File: config.mk
export PLATFORM = asap7
export DESIGN_NAME = light_safety_monitor
export DESIGN_NICKNAME = d
export VERILOG_FILES = /design/src/rtl/light_safety_monitor.sv
export SDC_FILE = /design/constraint.sdc
export NUM_CORES = 1
export LEC_CHECK = 0
export ABC_CLOCK_PERIOD_IN_PS = 440
export BUFFER_PORTS_ARGS = -buffer_cell BUFx2_ASAP7_75t_R
export CELL_PAD_IN_SITES_DETAIL_PLACEMENT = 1
export CELL_PAD_IN_SITES_GLOBAL_PLACEMENT = 1
export CORE_MARGIN = 0.75
export CORE_UTILIZATION = 40
export CORNER = BC
export DETAILED_ROUTE_END_ITERATION = 12
export PLACE_DENSITY = 0.7
export SETUP_SLACK_MARGIN = 20.0
export SLEW_MARGIN = 10
export SYNTH_ARGS = -nofsm -noshare
export SYNTH_HDL_FRONTEND = slang
export SYNTH_SLANG_ARGS = --single-unit
File: constraint.sdc
# times in ps, capacitances in fF
create_clock -name clk -period 440 [get_ports clk]
set_input_delay 44 -clock clk [delete_from_list [all_inputs] [get_ports clk]]
set_output_delay 44 -clock clk [all_outputs]
set_load 3 [all_outputs]
File: src/rtl/light_safety_monitor.sv
// light_safety_monitor
//
// Sits between the traffic-light controller and the physical lamp drivers.
// Every cycle the controller codes are registered into in_a/in_b and checked
// for illegal (non one-hot) codes, conflicting right-of-way and stuck
// patterns. Any fault replaces the lamps with a flashing failsafe pattern
// until an operator clear is accepted. After the clear, all-red is held for
// a recovery interval before pass-through resumes.
//
// Optional build macro:
//   LAMP_FAULT_RED_EN  - failsafe flash uses red (3'b100) instead of
//                        yellow (3'b010); timing is identical.
//
// Ports:
//   clk         in   system clock, rising edge
//   rst         in   synchronous active-high reset
//   street_a    in   [2:0] controller lamp code street A {red,yellow,green}
//   street_b    in   [2:0] controller lamp code street B
//   fault_clr   in   operator clear (pulse or level)
//   lamp_a      out  [2:0] registered lamp drive street A
//   lamp_b      out  [2:0] registered lamp drive street B
//   fault       out  high while in FAULT
//   fault_code  out  [1:0] cause of first fault: 0 none, 1 illegal,
//                    2 conflict, 3 stuck

module light_safety_monitor #(
    parameter int BLINK_DIV   = 25000000,
    parameter int WDOG_MAX    = 100000000,
    parameter int RECOVER_CYC = 50000000
) (
    input  logic       clk,
    input  logic       rst,
    input  logic [2:0] street_a,
    input  logic [2:0] street_b,
    input  logic       fault_clr,
    output logic [2:0] lamp_a,
    output logic [2:0] lamp_b,
    output logic       fault,
    output logic [1:0] fault_code
);

    localparam int BLINK_W = $clog2(BLINK_DIV) + 1;
    localparam int WDOG_W  = $clog2(WDOG_MAX) + 1;
    localparam int REC_W   = $clog2(RECOVER_CYC) + 1;

    localparam logic [BLINK_W-1:0] BLINK_LAST = BLINK_W'(BLINK_DIV - 1);
    localparam logic [WDOG_W-1:0]  WDOG_LIMIT = WDOG_W'(WDOG_MAX);
    localparam logic [REC_W-1:0]   REC_LAST   = REC_W'(RECOVER_CYC - 1);

    localparam logic [2:0] ALL_RED  = 3'b100;
    localparam logic [2:0] LAMP_OFF = 3'b000;
`ifdef LAMP_FAULT_RED_EN
    localparam logic [2:0] FLASH_ON = 3'b100;
`else
    localparam logic [2:0] FLASH_ON = 3'b010;
`endif

    localparam logic [1:0] CODE_NONE     = 2'd0;
    localparam logic [1:0] CODE_ILLEGAL  = 2'd1;
    localparam logic [1:0] CODE_CONFLICT = 2'd2;
    localparam logic [1:0] CODE_STUCK    = 2'd3;

    typedef enum logic [1:0] {
        ST_NORMAL,
        ST_FAULT,
        ST_RECOVER
    } state_t;

    state_t             state, state_n;
    logic [2:0]         in_a, in_b;
    logic [WDOG_W-1:0]  wdog_cnt;
    logic [BLINK_W-1:0] blink_cnt, blink_cnt_n;
    logic               blink_on, blink_on_n;
    logic [REC_W-1:0]   rec_cnt, rec_cnt_n;
    logic [2:0]         lamp_a_n, lamp_b_n;
    logic               fault_n;
    logic [1:0]         fault_code_n;

    logic               chk_illegal, chk_conflict, chk_stuck, chk_any;
    logic [1:0]         chk_cause;

    // Input capture and watchdog. The watchdog compares the value about to
    // be captured with the one currently held, so wdog_cnt always tells how
    // many consecutive repeats the pattern now in in_a/in_b has had.
    always_ff @(posedge clk) begin
        if (rst) begin
            in_a     <= ALL_RED;
            in_b     <= ALL_RED;
            wdog_cnt <= '0;
        end else begin
            in_a <= street_a;
            in_b <= street_b;
            if ({street_a, street_b} != {in_a, in_b}) begin
                wdog_cnt <= '0;
            end else if (wdog_cnt != WDOG_LIMIT) begin
                wdog_cnt <= wdog_cnt + WDOG_W'(1);
            end
        end
    end

    // Checks on the registered pattern; illegal wins over conflict, which
    // wins over stuck.
    always_comb begin
        chk_illegal  = !$onehot(in_a) || !$onehot(in_b);
        chk_conflict = (in_a != ALL_RED) && (in_b != ALL_RED);
        chk_stuck    = (wdog_cnt == WDOG_LIMIT);
        chk_any      = chk_illegal || chk_conflict || chk_stuck;
        chk_cause    = CODE_NONE;
        if (chk_illegal) begin
            chk_cause = CODE_ILLEGAL;
        end else if (chk_conflict) begin
            chk_cause = CODE_CONFLICT;
        end else if (chk_stuck) begin
            chk_cause = CODE_STUCK;
        end
    end

    // State register plus all registered outputs and counters.
    always_ff @(posedge clk) begin
        if (rst) begin
            state      <= ST_NORMAL;
            lamp_a     <= ALL_RED;
            lamp_b     <= ALL_RED;
            fault      <= 1'b0;
            fault_code <= CODE_NONE;
            blink_cnt  <= '0;
            blink_on   <= 1'b0;
            rec_cnt    <= '0;
        end else begin
            state      <= state_n;
            lamp_a     <= lamp_a_n;
            lamp_b     <= lamp_b_n;
            fault      <= fault_n;
            fault_code <= fault_code_n;
            blink_cnt  <= blink_cnt_n;
            blink_on   <= blink_on_n;
            rec_cnt    <= rec_cnt_n;
        end
    end

    // Next-state logic. Fault entry loads the lit flash pattern on the same
    // edge, so a faulty pattern never reaches the lamps. blink_cnt counts
    // cycles already spent in the current flash half-period.
    always_comb begin
        state_n      = state;
        lamp_a_n     = lamp_a;
        lamp_b_n     = lamp_b;
        fault_n      = fault;
        fault_code_n = fault_code;
        blink_cnt_n  = blink_cnt;
        blink_on_n   = blink_on;
        rec_cnt_n    = rec_cnt;

        case (state)
            ST_NORMAL: begin
                if (chk_any) begin
                    state_n      = ST_FAULT;
                    fault_n      = 1'b1;
                    fault_code_n = chk_cause;
                    lamp_a_n     = FLASH_ON;
                    lamp_b_n     = FLASH_ON;
                    blink_cnt_n  = '0;
                    blink_on_n   = 1'b1;
                end else begin
                    lamp_a_n = in_a;
                    lamp_b_n = in_b;
                end
            end

            ST_FAULT: begin
                if (fault_clr && !chk_any) begin
                    state_n      = ST_RECOVER;
                    fault_n      = 1'b0;
                    fault_code_n = CODE_NONE;
                    lamp_a_n     = ALL_RED;
                    lamp_b_n     = ALL_RED;
                    rec_cnt_n    = '0;
                end else begin
                    if (blink_cnt == BLINK_LAST) begin
                        blink_cnt_n = '0;
                        blink_on_n  = !blink_on;
                    end else begin
                        blink_cnt_n = blink_cnt + BLINK_W'(1);
                    end
                    lamp_a_n = blink_on_n ? FLASH_ON : LAMP_OFF;
                    lamp_b_n = blink_on_n ? FLASH_ON : LAMP_OFF;
                end
            end

            ST_RECOVER: begin
                if (chk_any) begin
                    state_n      = ST_FAULT;
                    fault_n      = 1'b1;
                    fault_code_n = chk_cause;
                    lamp_a_n     = FLASH_ON;
                    lamp_b_n     = FLASH_ON;
                    blink_cnt_n  = '0;
                    blink_on_n   = 1'b1;
                end else if (rec_cnt == REC_LAST) begin
                    state_n  = ST_NORMAL;
                    lamp_a_n = in_a;
                    lamp_b_n = in_b;
                end else begin
                    rec_cnt_n = rec_cnt + REC_W'(1);
                    lamp_a_n  = ALL_RED;
                    lamp_b_n  = ALL_RED;
                end
            end

            default: begin
                state_n = ST_NORMAL;
            end
        endcase
    end

endmodule

### After elaboration in Yosys (flattened, before gate mapping)

Cells that the tools add are included.
W data, S select, Z words.

| storage, ports and cells | value |
|---|---|
| register bits | 99 |
| output and inout port bits | 9 |
| logic and storage cells | 92 |

| cells by class | value |
|---|---|
| $add $sub $neg | 7 |
| equal/unequal tests | 18 |
| muxes and demuxes | 37 |
| reduce and logical (&&, ||, !) cells | 19 |

Operators with widths:

| cell | number |
|---|---|
| $mux W27 | 3 |
| $mux W26 | 3 |
| $pmux W27 S2 | 1 |
| $pmux W26 S2 | 1 |
| $add A28 B1 Y28 const B | 1 |
| $eq A28 B27 Y1 const B | 1 |
| $ne A28 B27 Y1 const B | 1 |
| $add A27 B1 Y27 const B | 1 |
| $eq A27 B26 Y1 const B | 1 |
| $add A26 B1 Y26 const B | 1 |
| $eq A26 B25 Y1 const B | 1 |
| $mux W3 | 7 |
| $mux W2 | 10 |
| $pmux W3 S3 | 2 |
| $ne A2 B2 Y1 const B | 5 |
| $ne A3 B3 Y1 const B | 3 |
| $reduce_and A3 Y1 | 3 |
| $eq A2 B1 Y1 const B | 3 |
| $mux W1 | 6 |
| $ne A6 B6 Y1 | 1 |
| $pmux W2 S3 | 1 |
| $add A1 B1 Y2 | 2 |
| $add A2 B1 Y2 | 2 |
| $logic_not A1 Y1 | 4 |
| other kinds (11) | 17 |

### Logic depth before layout (Yosys ltp)

Gate-level depths: netlist (run 1).

| logic depth | value |
|---|---|
| depth after elaboration | 14 |
| gate-level depth with buffers | 10 |
| gate-level depth less buffers | 6 |

### Least setup slack after synthesis (run 1)

No wires, ideal clock.

| path | value |
|---|---|
| kind | reg-to-reg |
| start point | register wdog_cnt[0] |
| end point | register wdog_cnt[27] |
| library setup time | 15.2 ps |
| arrival time | 239.4 ps |
| required time | 424.8 ps |
| slack | 185.4 ps |
| stages on the path, launching flop included | 8 |
| period minus slack after synthesis | 254.6 ps |
| cell sequence | DFFHQNx1 -> OR5x1 -> OR5x1 -> BUFx6f -> OR3x2 -> OR3x2 -> OAI21x1 -> AND3x2 |

| between the ends | value |
|---|---|
| longest elaborated chain between the ends | 1 |
| elaborated cells on any way between the ends | 2 |
| those cells by class | add/sub (1); eq/ne (1) |

RTL lines:

| element | RTL line | RTL |
|---|---|---|
| start: declaration | 71 | `logic [WDOG_W-1:0] wdog_cnt;` |
| start signal: assignment | 96 | `wdog_cnt <= wdog_cnt + WDOG_W'(1);` |
| $add A28 B1 Y28 / $ne A28 B27 Y1 (equally long branches) | 96, 95 |  |

Several ways; a longest one is shown, not always the timed one.
A chain may end at the register's enable or synchronous reset.

### Worst setup path after layout (run 1)

| path | value |
|---|---|
| start point | register wdog_cnt[21] |
| end point | register blink_cnt[11] |

| between the ends | value |
|---|---|
| longest elaborated chain between the ends | 6 |
| elaborated cells on any way between the ends | 7 |
| those cells by class | eq/ne (3); reduce/logical (4) |

RTL lines:

| element | RTL line | RTL |
|---|---|---|
| $eq A28 B27 Y1 (*) | 106 | `chk_stuck = (wdog_cnt == WDOG_LIMIT);` |
| $logic_or A1 B1 Y1 (*) | 107 | `chk_any = chk_illegal \|\| chk_conflict \|\| chk_stuck;` |
| $logic_not A1 Y1 | 171 | `if (fault_clr && !chk_any) begin` |
| $logic_and A1 B1 Y1 | 171 |  |
| $ne A2 B2 Y1 (no line) | n/a |  |
| $reduce_and A3 Y1 (no line) (*) | n/a |  |
| end signal: assignment | 135 | `blink_cnt <= blink_cnt_n;` |
| end: declaration | 72 | `logic [BLINK_W-1:0] blink_cnt, blink_cnt_n;` |

Every way passes the cells marked *; elsewhere a longest branch is shown, timed or not.

==> impl_metrics.ini, run 1 <==
[clocking]
numCtsBuffers = 9
cts-root-buf = BUFx4
cts_hold_buffers = 0
clkTransAtPathRegs_ps = 24
cts.sinks = 99
cts_tree = built
clockBufferDepth = 2
clock_latency_ps = 51
htreeDepth = 3
post_cts_resize_count = 0
post-cts-setup-buffer-count = 0

[timing]
clock.fmax_ghz = 3.258
final-hold-violation-count = 0
whs_ps = 5.974
slew_headroom_pct = 48.48
min_period_ps = 306.9
finClkSkew_ps = 5.251
slew_violations = 0
setup_violations = 0
worst_slew_pin_slew_ps = 164.9
fin_crit_sh_pct = 69.76
fin_tns_setup_ps = 0
rsz0062_at_grt = false

[synthesis]
synth_most_common_cell = DFFHQNx1
syn_nets = 656
ys_ff_latch = 99
ys_seq_area_share_pct = 35.81
postSynth.asyncResetShare_pct = 0
synth_top_area_cell = DFFHQNx1
synth_cell_types = 36
synth_cells = 647
synthesis.area_um2 = 80.61
ys.flop_type = DFFHQNx1
synth.area.top_cells = DFFHQNx1 (36%), OR3x1 (6.0%), OR4x1 (5.1%)
ys_warn_count = 1
synthTopCellsByCount = DFFHQNx1 (99), INVx1 (78), OR3x1 (55)
avgSynthCellArea_um2 = 0.1246
yosysTopAreaCellShare_pct = 35.81

[setup_path]
rr_startpoint = wdog_cnt[21]$_SDFFE_PP0P_
setup.worst_path.end = blink_cnt[11]$_SDFFE_PP0P_
cp_data_arrival_time_ps = 355
cp-end-kind = flop
r2r-end = blink_cnt[11]$_SDFFE_PP0P_
critPathKind = reg2reg
critPathMaxFanout = 28
cp_slowest_cell = AO21x1
rrSetupSlack_ps = 133
rr_worst_depth = 6
startpoint_type = flop
crit_chain = OR4x1 > OR5x1 > OR4x1 > AO21x1 > AO21x1 > OA211x2
crit_required_ps = 488
slowest_delay_ps = 79
worstSetupStartpoint = wdog_cnt[21]$_SDFFE_PP0P_

[power_and_ir_drop]
peakVddDrop_mv = 2.835
p_leak_nw = 48.72
cellPowerDensity_nw_per_um2 = 7902
design_power_total_mw = 0.6618

[route]
m3_length_um = 862
drt_iter0_drc = 175
m2_length_um = 657
viasPerCell = 7.962
dr_wl_m4_um = 84
drc = 0
dr.pass1.iters = 4
wire_per_inst_um = 2.193
routed_wl_um = 1634
num_vias = 5932
detail-route-antenna-nets = 0

[cells_and_area]
area_delta_synth_final_pct = 3.888
n_antenna_cell = 0
nets = 645
drive_gt1_share_pct = 18.25
fin_util_pct = 42.16
instances_no_fill = 745

[die]
io_pins = 18
die_x_um = 15.70
coreArea_um2 = 198.6
initial_core_util_pct = 40.58
dieArea_um2 = 246.4
die_h_um = 15.70
std_cell_rows = 52

[run]
max_cap_violations = 0

[global_route]
grt_remaining_overflow = 0
grt_first_pass_wirelength_um = 2669
grtUsageTotal_pct = 8.159
grt_start_max_net_pins = 59
grt_pass1_vias = 5726

[place]
io_buffers = 17
dp_hpwl_um = 1093
place_congestion = 0.5497
dp_cells = 729

[min_path]
worstHoldPathCells = 2
hold_path_class = in2reg

[run_status]
status = finished clean
[worst max-delay path: cells and delay by family (launching register included)]
kind            cells  cell delay, ps
flops               1              50
simple gates        3             112
compound gates      3             139
[logic make-up after synthesis]
family                    share of synthesized area (%)
and+or+nand+nor                                   33.10
xor gates and xnor gates                          1.990
AOI/OAI and AO/OA                                 20.55
DFF                                               35.81
buffers and inverters                             8.555
[worst min path at each step]
stage	startpoint	end	slack (ps)
6_report	street_a[0]	in_a[0]$_SDFF_PP0_	6
3_5_place_dp	rec_cnt[6]$_SDFFE_PP0P_	rec_cnt[6]$_SDFFE_PP0P_	41
3_3_place_gp	rec_cnt[6]$_SDFFE_PP0P_	rec_cnt[6]$_SDFFE_PP0P_	39
4_1_cts	street_a[0]	in_a[0]$_SDFF_PP0_	5
2_1_floorplan	rec_cnt[6]$_SDFFE_PP0P_	rec_cnt[6]$_SDFFE_PP0P_	38
5_1_grt	street_a[0]	in_a[0]$_SDFF_PP0_	2
[where the power goes]
group          internal, mW  total (mW)  switching [mW]
clock network         0.109       0.232           0.123
registers             0.343       0.350         0.00649
logic                0.0330      0.0801          0.0471
total                 0.485       0.662           0.177
[registers in the layout, indices dropped and copies added, names as in the netlist]
name        flops
blink_cnt      26
blink_on        1
fault           1
fault_code      2
in_a            3
in_b            3
lamp_a          3
lamp_b          3
rec_cnt        27
state           2
wdog_cnt       28
[layer usage]
layer,GRT usage (%),up-vias,share of wire [%]
M2,18.08,3338,40
M1,-,2346,-
M4,1.867,31,5.1
M7,0,-,0
M5,1.642,0,1.8
M6,0,0,0
M3,17.69,217,53
[stage by stage]
step	worst slack (ps)	area (µm²)
after floorplan	185.4	80.61
after global routing	126.9	83.75
after global placement	134.9	81.66
after detailed placement	131.4	81.66
final	133.1	83.75
after CTS	135.1	83.75
[layout make-up]
type	count	area, µm²
clock buffer	13	1.779
fill	1240	114.9
sequential	99	28.87
clock inverter	3	0.3062
tap	104	3.033
multi-input combinational	428	44.85
timing repair buffer	20	1.502
inverter	78	3.412
[cells in the final DEF (no fill, tap or decap), drive strengths merged, types with 13 or more instances in the layout]
cell type | netlist | layout
AND2 | 19 | 19
AND3 | 45 | 45
AO21 | 35 | 35
AO32 | 23 | 23
AOI21 | 13 | 13
BUF | 42 | 33
DFFHQN | 99 | 99
INV | 78 | 81
NAND2 | 37 | 37
NOR2 | 17 | 17
OA21 | 15 | 15
OAI21 | 13 | 13
OR2 | 20 | 20
OR3 | 58 | 58
OR4 | 40 | 40
OR5 | 22 | 22
No activity file was read; power rests on OpenSTA's default activity.
==> inputs of run 2 (changes only) <==
ABC_AREA = 1   (was default)
ABC_CLOCK_PERIOD_IN_PS = 250   (was 440)
PLACE_DENSITY = 0.73   (was 0.7)
clock period = 250 ps   (was 440 ps; I/O delays follow)
==> impl_metrics.ini, run 2 <==
[setup_path]
rr_startpoint = in_a[2]$_SDFF_PP1_
crit_chain = INVx2 > NAND3x2 > OAI21x1 > NAND3x2 > NOR2x2 > AOI21x1 > BUFx10 > OAI21x1 > AOI21x1
critPathMaxFanout = 20
critPathKind = reg2reg
rr_worst_depth = 9
crit_required_ps = 288
r2r-end = rec_cnt[23]$_SDFFE_PP0P_
cp_data_arrival_time_ps = 272
rrSetupSlack_ps = 16
cp_slowest_cell = DFFHQNx1
cp-end-kind = flop
startpoint_type = flop
crit_buf_inv = 2
slowest_delay_ps = 50
critPathTopFamily = compound AO/OA/AOI/OAI gates

[die]
std_cell_rows = 58
coreArea_um2 = 249.5
io_pins = 18
dieArea_um2 = 304.4
die_x_um = 17.45
die_h_um = 17.45
initial_core_util_pct = 40.77

[synthesis]
synthXorXnorAreaFrac_pct = 4.888
synthTopCellsByCount = INVx1 (134), NAND2x1 (125), NOR2x1 (110)
synth.area.top_cells = DFFHQNx1 (28%), NAND2x1 (11%), NOR2x1 (9.5%)
ys.flop_type = DFFHQNx1
synth_top_area_cell = DFFHQNx1
ys_ff_latch = 99
postSynth.asyncResetShare_pct = 0
synthesis.area_um2 = 101.7
ys_seq_area_share_pct = 28.38
synthAdderAreaFrac_pct = 0
synth_cell_types = 29
avgSynthCellArea_um2 = 0.1170
synth_comb_area_leader = simple AND/OR/NAND/NOR gates
yosys.area_share.simple_pct = 36.78
synth_most_common_cell = INVx1
syn_nets = 878
synth_compound_area_share_pct = 21.12
ys_warn_count = 1
yosysTopAreaCellShare_pct = 28.38
synth_cells = 869

[timing]
slew_headroom_pct = 57.04
rsz0062_at_grt = true
finClkSkew_ps = 6.034
fin_ws_ps = 15.79
clock.fmax_ghz = 4.270
final-hold-violation-count = 0
worst_slew_pin_slew_ps = 137.5
setup_violations = 0
fin_crit_sh_pct = 93.68
min_period_ps = 234.2
slew_violations = 0
fin_tns_setup_ps = 0

[min_path]
worstHoldStart = street_b[0]
hold_end = in_b[0]$_SDFF_PP0_
worstHoldPathCells = 4
hold_path_class = in2reg

[power_and_ir_drop]
peakVddDrop_mv = 3.460
p_leak_nw = 71.93
cellPowerDensity_nw_per_um2 = 10480

[global_route]
grt_remaining_overflow = 0
grtUsageTotal_pct = 8.082
grt_start_max_net_pins = 48
grt_pass1_vias = 6719
grt_first_pass_wirelength_um = 3212

[clocking]
clockBufferDepth = 2
clkTransAtPathRegs_ps = 30
numCtsBuffers = 9
clock_latency_ps = 53
cts_tree = built
htreeDepth = 3
cts.sinks = 99
cts-root-buf = BUFx4

[route]
wire_per_inst_um = 1.865
drc = 0
dr.pass1.iters = 3
routed_wl_um = 1999
drt_iter0_drc = 114
detail-route-antenna-nets = 0
num_vias = 6934
viasPerCell = 6.468

[cells_and_area]
fin_util_pct = 45.77
reg_top3 = wdog_cnt x28, rec_cnt x27, blink_cnt x26
largest_reg_flops = 28
post-route-cell-area_um2 = 114.2
drive_gt1_share_pct = 23.95
regMostFlops = wdog_cnt
most-common-layout-cells = INVx1 (133), NAND2x1 (120), NOR2x1 (109)
n_antenna_cell = 0
nets = 960
area_delta_synth_final_pct = 12.27
n_fill_cell = 1716
layout_commonest_cell = INVx1

[place]
io_buffers = 17
place_congestion = 0.5427
post_dp_cell_area_um2 = 106.4
dp_hpwl_um = 1445
pre_cts_ws_ps = 12.00

[run_status]
status = finished clean

[run]
max_cap_violations = 0
-- run 2: cell types whose count changed in the layout (fill, tap and decap cells not counted), moves of 21 or more --
cell     before  now
NOR2x1       17  109
NAND2x1      37  120
AOI21x1      13   80
BUFx3         3   59
INVx1        78  133
OAI21x1      13   68
OR3x1        55    2
OR4x1        40    5
AO32x1       23    0
NAND3x1       3   26
OR5x1        22    1
-- run 2: logic make-up (layout without fill, tap and decap cells) --
logic type	Yosys count	in the layout
and+or+nand+nor	383	383
xor gates and xnor gates	31	31
AOI/OAI and AO/OA	190	190
DFF	99	99
buffers and inverters	166	253
-- run 2: worst max-delay path by stage --
stage / start / end / slack (ps) / depth (start not counted)
2_1_floorplan: in_a[1]$_SDFF_PP0_ / blink_cnt[19]$_SDFFE_PP0P_ / 20 / 8
3_3_place_gp: in_a[1]$_SDFF_PP0_ / blink_cnt[3]$_SDFFE_PP0P_ / 14 / 9
3_5_place_dp: in_a[1]$_SDFF_PP0_ / blink_cnt[3]$_SDFFE_PP0P_ / 12 / 9
4_1_cts: rec_cnt[2]$_SDFFE_PP0P_ / rec_cnt[26]$_SDFFE_PP0P_ / 18 / 10
5_1_grt: wdog_cnt[3]$_SDFFE_PP0P_ / blink_cnt[5]$_SDFFE_PP0P_ / 11 / 11
6_report: in_a[2]$_SDFF_PP1_ / rec_cnt[23]$_SDFFE_PP0P_ / 16 / 9
-- run 2: metrics by stage --
step / power [mW] / hold slack (ps) / cells
3_5_place_dp: 0.8179 / 37.34 / 1002
6_report: 1.196 / 6.822 / 1072
3_3_place_gp: 0.8172 / 35.97 / 1002
2_1_floorplan: 0.7963 / 27.15 / 869
5_1_grt: 1.230 / 3.525 / 1072
4_1_cts: 1.191 / 5.995 / 1045
-- run 2: layer usage --
layer | vias to the layer above | wire length [µm] | track usage (%)
M7 | - | 0 | 0
M6 | 0 | 0 | 0
M5 | 0 | 22 | 1.640
M4 | 19 | 78 | 1.167
M3 | 165 | 1051 | 17.40
M2 | 3828 | 846 | 18.73
M1 | 2922 | - | -
-- run 2: tightest hold or removal path: cells and delay by family --
kind                   cells  cell delay (ps)
buffers and inverters      3               36
AND/OR/NAND/NOR            1               12
-- run 2: area by class of cell --
type	instances	area (µm²)	area share, %
inverters	136	5.992	5.248
repair buffers	101	9.287	8.133
well taps	116	3.383	2.962
clock buffers	9	0.9185	0.8044
flip-flops and latches	99	28.94	25.34
clock inverters	7	1.458	1.277
multi-input cells	604	64.21	56.23
-- run 2: power by group --
| part | leakage, nW | switching (mW) | total (mW) | internal, mW |
|---|---|---|---|---|
| Combinational | 54.1 | 0.131 | 0.198 | 0.0675 |
| Clock | 1.48 | 0.264 | 0.383 | 0.120 |
| Sequential | 16.4 | 0.0105 | 0.615 | 0.604 |
-- run 2: timing repair --
item / 4_1_cts / 5_1_grt
hold buffers: 12 / 0
gates resized for setup: 7 / 13
endpoints found under the setup margin: 57 / 62
cloned: 0 / 1
pin swaps: 0 / 18
setup buffers: 15 / 26
endpoints found under the hold margin: 6 / 0
==> inputs of run 3 (changes only) <==
CTS_BUF_LIST = BUFx4_ASAP7_75t_R BUFx8_ASAP7_75t_R   (was default)
SETUP_SLACK_MARGIN = default   (was 20.0)
==> impl_metrics.ini, run 3 (synthesis results as in run 2) <==
[timing]
slew_violations = 0
fin_ws_ps = 10.23
rsz0062_at_grt = false
clock.fmax_ghz = 4.171
slew_headroom_pct = 65.51
worst_slew_pin_slew_ps = 110.4
fin_tns_setup_ps = 0
min_period_ps = 239.8
fin_crit_sh_pct = 95.91
finClkSkew_ps = 5.961
setup_violations = 0
final-hold-violation-count = 0

[place]
io_buffers = 17
place_congestion = 0.5427
pre_cts_ws_ps = 12.00
dp_cells = 1002
post_dp_cell_area_um2 = 106.4
dp_hpwl_um = 1445

[global_route]
grt_remaining_overflow = 0
grt_start_max_net_pins = 48
grt_pass1_vias = 6641
grtUsageTotal_pct = 7.993
grt_first_pass_wirelength_um = 3172

[clocking]
numCtsBuffers = 9
clkTransAtPathRegs_ps = 29
clockBufferDepth = 2
cts_tree = built
cts.sinks = 99
cts-root-buf = BUFx4
clock_latency_ps = 53
htreeDepth = 3

[route]
dr_wl_m4_um = 70
highest_layer = M5
dr.pass1.iters = 3
drc = 0
viasPerCell = 6.587
routed_wl_um = 1915
m2_length_um = 830
num_vias = 6798
detail-route-antenna-nets = 0
wire_per_inst_um = 1.856
m3_length_um = 989
drt_iter0_drc = 96

[power_and_ir_drop]
cellPowerDensity_nw_per_um2 = 10730
peakVddDrop_mv = 3.486
p_leak_nw = 65.85

[die]
io_pins = 18
std_cell_rows = 58
die_h_um = 17.45
coreArea_um2 = 249.5
dieArea_um2 = 304.4
initial_core_util_pct = 40.77
die_x_um = 17.45

[cells_and_area]
instances_no_fill = 1032
reg_top3 = wdog_cnt x28, rec_cnt x27, blink_cnt x26
most-common-layout-cells = INVx1 (134), NAND2x1 (125), NOR2x1 (110)
drive_gt1_share_pct = 19.32
n_fill_cell = 1696
regMostFlops = wdog_cnt
largest_reg_flops = 28
fin_util_pct = 44.02
area_delta_synth_final_pct = 7.971
layout_commonest_cell = INVx1
n_antenna_cell = 0
nets = 920
post-route-cell-area_um2 = 109.8

[setup_path]
startpoint_type = flop
slowest_delay_ps = 59
rr_startpoint = in_a[1]$_SDFF_PP0_
crit_required_ps = 288
critPathKind = reg2reg
critPathMaxFanout = 20
cp_data_arrival_time_ps = 278
cp_slowest_cell = DFFHQNx1
cp-end-kind = flop
critPathTopFamily = simple AND/OR/NAND/NOR gates
worstSetupStartpoint = in_a[1]$_SDFF_PP0_
crit_chain = NAND3x2 > OAI21x1 > NAND3x2 > NOR2x2 > AOI21x1 > BUFx6f > OAI21x1 > AOI21x1
crit_buf_inv = 1

[min_path]
hold_path_class = in2reg
worstHoldStart = street_b[0]

[run_status]
status = finished clean

[run]
max_cap_violations = 0
## run 3: through the flow
stage | power [mW] | hold WS, ps
floorplan | 0.7963 | 27.15
global placement | 0.8172 | 35.97
detailed placement | 0.8179 | 37.34
CTS | 1.186 | 5.345
global route | 1.211 | 3.637
finish | 1.178 | 6.891
## run 3: tightest hold or removal path, stage by stage
cell	delay, ps
BUFx2	10
BUFx2	13
BUFx2	13
AND2x2	12
## run 3: layout make-up
| cell class | instances | area, µm² | share of cell area (%) |
|---|---|---|---|
| Multi-Input combinational cell | 604 | 63.86 | 58.15 |
| Sequential cell | 99 | 28.87 | 26.29 |
| Inverter | 136 | 5.978 | 5.443 |
| Timing Repair Buffer | 61 | 5.351 | 4.873 |
| Tap cell | 116 | 3.383 | 3.080 |
| Clock inverter | 7 | 1.458 | 1.328 |
| Clock buffer | 9 | 0.9185 | 0.8364 |
## run 3: repair_timing
action,4_1_cts,5_1_grt
resized for setup,0,1
hold buffers,12,0
hold endpoints to repair,6,0
setup buffers,0,2
setup endpoints to repair,0,9
## run 3: power breakdown
| group | internal, mW | total, mW | switching [mW] |
|---|---|---|---|
| Clock | 0.120 | 0.383 | 0.263 |
| Sequential | 0.604 | 0.615 | 0.0106 |
| Combinational | 0.0557 | 0.181 | 0.125 |
## run 3: path summary, 6_finish.rpt
check	to	slack (ps)	cells past startpoint
max	rec_cnt[23]$_SDFFE_PP0P_	10	8
min	in_b[0]$_SDFF_PP0_	7	4
max reg2reg	rec_cnt[23]$_SDFFE_PP0P_	10	8
min reg2reg	wdog_cnt[24]$_SDFFE_PP0P_	39	1
## run 3: routing by layer
layer  up-vias  GRT usage, %
M7           -             0
M6           0             0
M5           0         1.667
M4          23         1.180
M3         142         17.11
M2        3791         18.58
M1        2842             -
